**src/rtl/multicycle_controller.sv**
```systemverilog
// ----------------------------------------------------------------------------
// multicycle_controller
//
// Main control FSM for a multi-cycle RISC-V datapath that shares one ALU, one
// register file and one unified memory between all instruction phases.
// The FSM steps through fetch / decode / execute / memory / writeback. It
// drives the datapath mux selects, the write enables and a 2-bit aluOp code
// for the downstream ALU decoder.
//
// Supported instructions: lw, sw, R-type ALU, I-type ALU, beq and jal.
// Any other opcode, or a branch whose funct3 is not beq, parks the FSM in
// ILLEGAL. It stays there until reset.
//
// Memory handshake: mem_ready is a single-cycle "access done" strobe from
// the memory. It is sampled only in FETCH, MEMREAD and MEMWRITE. Those
// states hold while mem_ready is low and advance on the first cycle it is
// high. The FSM does not drive a request line: being in one of those states
// is the request. mem_ready is ignored in every other state.
//
// Ports
//   clk        rising-edge clock
//   reset      asynchronous, active-high reset
//   op         instr[6:0] from the instruction register
//   funct3     instr[14:12]; used only to validate beq
//   zero       ALU zero flag (branch condition)
//   mem_ready  memory access completes this cycle
//   PCWrite    PC register enable (PCUpdate | Branch & zero)
//   AdrSrc     memory address select: 0=PC, 1=ALUOut
//   MemWrite   memory write enable
//   IRWrite    instruction / OldPC register enable
//   RegWrite   register-file write enable
//   ResultSrc  result mux: 00=ALUOut, 01=Data, 10=ALUResult
//   ALUSrcA    ALU A mux: 00=PC, 01=OldPC, 10=rs1
//   ALUSrcB    ALU B mux: 00=rs2, 01=Imm, 10=const 4
//   aluOp      00=add, 01=sub (branch compare), 10=funct-decoded
//   ImmSrc     immediate format: 00=I, 01=S, 10=B, 11=J (from op)
//   retired    one-cycle pulse on the cycle an instruction completes
//   illegal    sticky flag: an unsupported instruction was decoded
//   state_dbg  current FSM state (encoding listed in state_t)
// ----------------------------------------------------------------------------
module multicycle_controller #(
  parameter int STATE_W = 4
) (
  input  logic               clk,
  input  logic               reset,
  input  logic [6:0]         op,
  input  logic [2:0]         funct3,
  input  logic               zero,
  input  logic               mem_ready,
  output logic               PCWrite,
  output logic               AdrSrc,
  output logic               MemWrite,
  output logic               IRWrite,
  output logic               RegWrite,
  output logic [1:0]         ResultSrc,
  output logic [1:0]         ALUSrcA,
  output logic [1:0]         ALUSrcB,
  output logic [1:0]         aluOp,
  output logic [1:0]         ImmSrc,
  output logic               retired,
  output logic               illegal,
  output logic [STATE_W-1:0] state_dbg
);

  // Opcodes
  localparam logic [6:0] OP_LW  = 7'b0000011;
  localparam logic [6:0] OP_SW  = 7'b0100011;
  localparam logic [6:0] OP_R   = 7'b0110011;
  localparam logic [6:0] OP_I   = 7'b0010011;
  localparam logic [6:0] OP_BR  = 7'b1100011;
  localparam logic [6:0] OP_JAL = 7'b1101111;

  localparam logic [2:0] F3_BEQ = 3'b000;

  // Fixed state encoding. The debug output exposes these values.
  typedef enum logic [STATE_W-1:0] {
    FETCH    = STATE_W'(0),
    DECODE   = STATE_W'(1),
    MEMADR   = STATE_W'(2),
    MEMREAD  = STATE_W'(3),
    MEMWB    = STATE_W'(4),
    MEMWRITE = STATE_W'(5),
    EXECR    = STATE_W'(6),
    EXECI    = STATE_W'(7),
    ALUWB    = STATE_W'(8),
    BEQ      = STATE_W'(9),
    JAL      = STATE_W'(10),
    ILLEGAL  = STATE_W'(15)
  } state_t;

  state_t state;

  // Set while ALUWB is the link-register write of a jal. The jal already
  // reported its retirement in the JAL state, so ALUWB must not pulse again.
  logic from_jal;

  logic pc_update;
  logic branch;

  assign state_dbg = state;

  // --------------------------------------------------------------------------
  // State register, sticky illegal flag and the jal-origin flag.
  // --------------------------------------------------------------------------
  always_ff @(posedge clk or posedge reset) begin
    if (reset) begin
      state    <= FETCH;
      illegal  <= 1'b0;
      from_jal <= 1'b0;
    end else begin
      from_jal <= (state == JAL);
      case (state)
        FETCH: begin
          if (mem_ready) state <= DECODE;
        end

        DECODE: begin
          case (op)
            OP_LW, OP_SW: state <= MEMADR;
            OP_R:         state <= EXECR;
            OP_I:         state <= EXECI;
            OP_BR: begin
              if (funct3 == F3_BEQ) begin
                state <= BEQ;
              end else begin
                state   <= ILLEGAL;
                illegal <= 1'b1;
              end
            end
            OP_JAL:       state <= JAL;
            default: begin
              state   <= ILLEGAL;
              illegal <= 1'b1;
            end
          endcase
        end

        // Only lw and sw reach MEMADR. op is held in the IR, so it still
        // identifies the access type here.
        MEMADR: begin
          state <= (op == OP_SW) ? MEMWRITE : MEMREAD;
        end

        MEMREAD: begin
          if (mem_ready) state <= MEMWB;
        end

        MEMWB:    state <= FETCH;

        MEMWRITE: begin
          if (mem_ready) state <= FETCH;
        end

        EXECR:    state <= ALUWB;
        EXECI:    state <= ALUWB;
        ALUWB:    state <= FETCH;
        BEQ:      state <= FETCH;

        // jal redirects the PC here, then writes rd = OldPC + 4 in ALUWB.
        JAL:      state <= ALUWB;

        ILLEGAL: begin
          state   <= ILLEGAL;
          illegal <= 1'b1;
        end

        // Unused encodings restart cleanly at the next fetch.
        default:  state <= FETCH;
      endcase
    end
  end

  // --------------------------------------------------------------------------
  // Output decode. The selects follow the state. The enables also depend on
  // mem_ready (FETCH, MEMWRITE) and on zero (branch).
  // --------------------------------------------------------------------------
  always_comb begin
    pc_update = 1'b0;
    branch    = 1'b0;
    AdrSrc    = 1'b0;
    MemWrite  = 1'b0;
    IRWrite   = 1'b0;
    RegWrite  = 1'b0;
    ResultSrc = 2'b00;
    ALUSrcA   = 2'b00;
    ALUSrcB   = 2'b00;
    aluOp     = 2'b00;
    retired   = 1'b0;

    case (state)
      // PC + 4 goes straight from the ALU result into the PC. The IR and
      // the PC are written together when the memory returns the word.
      FETCH: begin
        ALUSrcA   = 2'b00;
        ALUSrcB   = 2'b10;
        ResultSrc = 2'b10;
        IRWrite   = mem_ready;
        pc_update = mem_ready;
      end

      // The ALU speculatively computes the branch target OldPC + Imm.
      DECODE: begin
        ALUSrcA = 2'b01;
        ALUSrcB = 2'b01;
      end

      MEMADR: begin
        ALUSrcA = 2'b10;
        ALUSrcB = 2'b01;
      end

      MEMREAD: begin
        AdrSrc = 1'b1;
      end

      MEMWB: begin
        ResultSrc = 2'b01;
        RegWrite  = 1'b1;
        retired   = 1'b1;
      end

      // The write strobe stays up for the whole access. The store retires
      // on the cycle the memory accepts it.
      MEMWRITE: begin
        AdrSrc   = 1'b1;
        MemWrite = 1'b1;
        retired  = mem_ready;
      end

      EXECR: begin
        ALUSrcA = 2'b10;
        ALUSrcB = 2'b00;
        aluOp   = 2'b10;
      end

      EXECI: begin
        ALUSrcA = 2'b10;
        ALUSrcB = 2'b01;
        aluOp   = 2'b10;
      end

      ALUWB: begin
        ResultSrc = 2'b00;
        RegWrite  = 1'b1;
        retired   = ~from_jal;
      end

      // rs1 - rs2 sets zero. ALUOut still holds the target from DECODE.
      BEQ: begin
        ALUSrcA   = 2'b10;
        ALUSrcB   = 2'b00;
        aluOp     = 2'b01;
        ResultSrc = 2'b00;
        branch    = 1'b1;
        retired   = 1'b1;
      end

      // The PC takes the target held in ALUOut. The ALU meanwhile forms
      // OldPC + 4 for the link register.
      JAL: begin
        ALUSrcA   = 2'b01;
        ALUSrcB   = 2'b10;
        aluOp     = 2'b00;
        ResultSrc = 2'b00;
        pc_update = 1'b1;
        retired   = 1'b1;
      end

      default: ;
    endcase

    PCWrite = pc_update | (branch & zero);

    // Reset forces the state to FETCH asynchronously, so the selects
    // already show FETCH values. The enables are also held low so no
    // register or memory location is written while reset is asserted.
    if (reset) begin
      PCWrite  = 1'b0;
      IRWrite  = 1'b0;
      MemWrite = 1'b0;
      RegWrite = 1'b0;
      retired  = 1'b0;
    end
  end

  // Immediate format depends only on the opcode in the IR.
  always_comb begin
    case (op)
      OP_SW:   ImmSrc = 2'b01;
      OP_BR:   ImmSrc = 2'b10;
      OP_JAL:  ImmSrc = 2'b11;
      default: ImmSrc = 2'b00;
    endcase
  end

endmodule
```
**config.mk**
```make
export PLATFORM = ihp-sg13g2
export DESIGN_NAME = multicycle_controller
export DESIGN_NICKNAME = d
export VERILOG_FILES = /design/src/rtl/multicycle_controller.sv
export SDC_FILE = /design/constraint.sdc
export NUM_CORES = 1
export LEC_CHECK = 0
export ABC_AREA = 0
export ABC_CLOCK_PERIOD_IN_PS = 1050
export BUFFER_PORTS_ARGS = -buffer_cell sg13g2_buf_2
export CORE_AREA = 20 20 83 86
export CTS_CLUSTER_DIAMETER = 40
export DETAILED_ROUTE_END_ITERATION = 6
export DIE_AREA = 0 0 103 106
export PLACE_DENSITY = 0.56
export REMOVE_ABC_BUFFERS = 1
export SETUP_SLACK_MARGIN = 0.4
export SLEW_MARGIN = 0
export SYNTH_ARGS = -nofsm -noshare
export SYNTH_HDL_FRONTEND = slang
export SYNTH_SLANG_ARGS = --single-unit
```
**constraint.sdc**
```tcl
create_clock -name clk -period 1.05 [get_ports clk]
set_input_delay 0.1575 -clock clk [delete_from_list [all_inputs] [get_ports clk]]
set_output_delay 0.1575 -clock clk [all_outputs]
set_load 0.1 [all_outputs]
```
==> run summary <==
- 1,102 — vias in the first global route
- 0.000264 ns — worst clock skew
- sg13g2_buf_2 — Clock Root Buffer
- 108 — instance count of the mapped netlist
- 1 — count of yosys warnings during synthesis
- sg13g2_dfrbpq_1 — library cell with the largest summed area after synthesis
- 6.53% — Overall Global Routing Usage
- 34.4% — Starting Density
- 1340 nW/µm² — ratio of total power to cell area
- 22.6% — part of the Yosys area used for sequential elements
- 47.4% — proportion of total power due to net switching
- 13 — number of setup violations in the final report
- 109% — fin crit share
- -0.0918 ns — final worst setup slack
- 58.6% — share of cells above drive strength 1
- 0 — Final Hold Viols
- 0.218 ns — actual transition at the worst max-transition pin
- 7700 µm — first-pass GRT wire length
- mem_ready — Worst Hold Launch
- 11.9% — sequential share of power
- 5360 µm — aggregate routed wire length
- 0 — antenna violations before repair
- 0.04 ns — clock-pin slew on the worst setup and hold paths
- 0 — post-route antenna net violation count
- 129 — count of fill cells added during filler insertion
- 6.12 — via-per-instance ratio
- 91.3% — Slew headroom
- 0 — total congestion overflow after global routing
- 0 — number of remaining DRC errors
- 28.0 µm — average wire per cell in the routed design
- 1300 µm² — netlist area before placement
- 4.19 mW — PnR Total Power
- 1.99 mW — switching component of the power
- 2 — CTS max path bufs
- sg13g2_dfrbpq_1, sg13g2_nor3_1, sg13g2_o21ai_1 — ranking of synthesized cells by area
- 876 MHz — peak clock frequency supported by timing
- 0.554 — RePlAce Congestion
- 4 — number of optimization iterations in the first detailed-route pass
- 140% — growth of design area from synthesis to finish
- true — unrepaired setup endpoints after global routing
- output port — kind of capture point of the worst setup path
- 85.5% — combinational share of power
- 106 µm — y dimension of the die
- 3360 µm — detailed-placement wirelength estimate
- 3 — TritonCTS buffer count
- -0.09 ns — reg-to-reg slack, setup
- 3770 µm² — total core area
- 0 — MaxCap Viol Count
- 0 — pins over their fanout limit
- 132 — initial drt markers
- 0.23 ns — biggest cell delay along the critical path
- 16 — Rows
- primary input to flop — worst min-delay path category
- flop — Critical Path Source Type
- 30 — count of distinct cell types in the synthesized netlist
- 1 — H-tree depth
- 12.0 µm² — Post-Syn Area per Cell
- 207 — nets@finish
- 4 — highest net fanout along the worst path
- done — TritonCTS clock tree
- 6 — post-synthesis register bit count
- 9 — maximum number of pins on one net before global-route repair
- sg13g2_dfrbpq_2 — cell at the slowest stage of the critical path
- nor2b_2, a22oi_1, or2_1, a21oi_2, buf_16 — cell breakdown of the critical path
- 1.14 ns — post-layout minimum cycle time
- 1,169 — vias post-DR
- 10,900 µm² — overall die area
- 0.306 ns — worst slack on hold paths
- 22.6% — area fraction of the dominant cell type after synthesis
- 34 — number of buffer cells added on primary ports
- 92.7 nW — leakage power summed over all cells
- flop to output port — CP Class
- finished with violations — run status
- 0.0155 V — Worst IR Drop VDD
- 0 — hold-fix buffer count after cts
- 7 — Worst Reg-to-Reg Cells
- 2.21 mW — internal power
- 0.14 ns — clock latency on the worst-skew pair
- 3 — Cells on Worst Hold Path
- state_dbg[0] — end of the worst hold path
- 0.98 ns — arrival time at the worst endpoint
- 103 µm — die width
- 0 — well-tap cell count
- sg13g2_buf_2, sg13g2_buf_1, sg13g2_buf_16 — top library cells by usage in the layout, fill and taps aside
- 35 — I/O pin count
- 2.6% — Clock power frac
- state_dbg[2] — capture point of the worst reg-to-reg path
- sg13g2_buf_2 — commonest non-fill, non-tap cell in the layout
- 0 — diode count
- 0.89 ns — Critical Path RT
- 6 — clock tree sinks
- setup timing — violations in the final reports
- 0 — max-slew violation count
- state_dbg[3] — critical register-to-register path startpoint
==> repair_timing <==
action                     4_1_cts  5_1_grt
setup endpoints to repair       27       26
setup buffers                   19        7
resized for setup               85       12
pin swaps                       16       17
==> stage by stage <==
stage / worst slack, ns / utilization [%] / area (µm²) / TNS [ns] / instances
finish: -0.0918 / 82.6 / 3120 / -0.720 / 191
global route: -0.146 / 82.6 / 3120 / -1.45 / 191
CTS: -0.0476 / 80.0 / 3020 / -0.241 / 184
detailed placement: -0.0114 / 60.0 / 2260 / -0.0114 / 162
global placement: 0.00838 / 60.0 / 2260 / 0 / 162
floorplan: -1.12 / - / 1180 / -11.39 / 100
==> worst max path at each step <==
stage / startpoint / to / slack [ns]
after floorplan: state_dbg[1] / IRWrite / -1.12
after global placement: state_dbg[0] / state_dbg[2] / 0.008
after detailed placement: op[4] / state_dbg[2] / -0.01
after CTS: state_dbg[0] / ALUSrcB[1] / -0.05
after global routing: state_dbg[3] / PCWrite / -0.15
final: state_dbg[3] / retired / -0.09
==> synth_stat cells <==
| cell | number |
|---|---|
| sg13g2_nor4_1 | 4 |
| sg13g2_buf_4 | 3 |
| sg13g2_a22oi_1 | 2 |
| sg13g2_buf_8 | 2 |
| sg13g2_buf_2 | 3 |
| sg13g2_nand2_1 | 7 |
| sg13g2_nor3_2 | 1 |
| sg13g2_nand2_2 | 1 |
| sg13g2_a21o_1 | 3 |
| sg13g2_o21ai_1 | 9 |
| sg13g2_nor2_2 | 1 |
| sg13g2_or3_2 | 1 |
| sg13g2_a21oi_1 | 7 |
| sg13g2_xor2_1 | 1 |
| sg13g2_nor2_1 | 11 |
| sg13g2_nor4_2 | 1 |
| sg13g2_xnor2_1 | 1 |
| sg13g2_nor2b_1 | 4 |
| sg13g2_a221oi_1 | 1 |
| sg13g2_inv_1 | 7 |
| sg13g2_and2_1 | 4 |
| sg13g2_nand2b_1 | 3 |
| sg13g2_and4_1 | 2 |
| sg13g2_nor3_1 | 11 |
| sg13g2_nand3b_1 | 1 |
| sg13g2_and3_1 | 2 |
| sg13g2_dfrbpq_1 | 6 |
| sg13g2_nand3_1 | 5 |
| sg13g2_or3_1 | 1 |
| sg13g2_or2_1 | 3 |
==> metal layers <==
metal   wire length [µm]  GRT usage, %
Metal5                 0             0
Metal2              2950          18.3
Metal3              2030          8.79
Metal4               382         0.644
==> worst max-delay path, delay by kind of cell (launching register included) <==
family                 cells  cell delay, ns
buffers and inverters      1            0.12
flip-flops                 1            0.23
AND/OR/NAND/NOR            2            0.28
AO/OA/AOI/OAI              2            0.21
==> final cells by class <==
type                       instances  area, µm²  share of cell area [%]
clock buffer                       3       27.2                   0.873
inverter                           7       47.2                    1.51
timing repair buffer              88       1720                    55.0
multi-input combinational         87       1030                    32.9
sequential                         6        301                    9.66
==> power by group through the flow <==
stage                     sequential (mW)  clock, mW  combinational (mW)
final                               0.499      0.109                3.59
after global routing                0.508      0.116                3.71
after CTS                           0.488      0.109                3.41
after detailed placement            0.470          0                2.68
after global placement              0.468          0                2.65
after floorplan                     0.742          0                1.12
==> flip-flops by register name, indices dropped and copies added (netlist names) <==
name,cells
state_dbg,4
from_jal,1
illegal,1
==> cells by family (layout without fill, tap and decap cells) <==
| logic type | count (synthesis) | in the layout | share of synthesized area (%) |
|---|---|---|---|
| and+or+nand+nor | 63 | 63 | 46.2 |
| AOI/OAI and AO/OA | 22 | 22 | 16.9 |
| buffers and inverters | 15 | 98 | 12.0 |
| DFF | 6 | 6 | 22.6 |
| xor gates and xnor gates | 2 | 2 | 2.23 |
(Power assumes the default switching activity.)
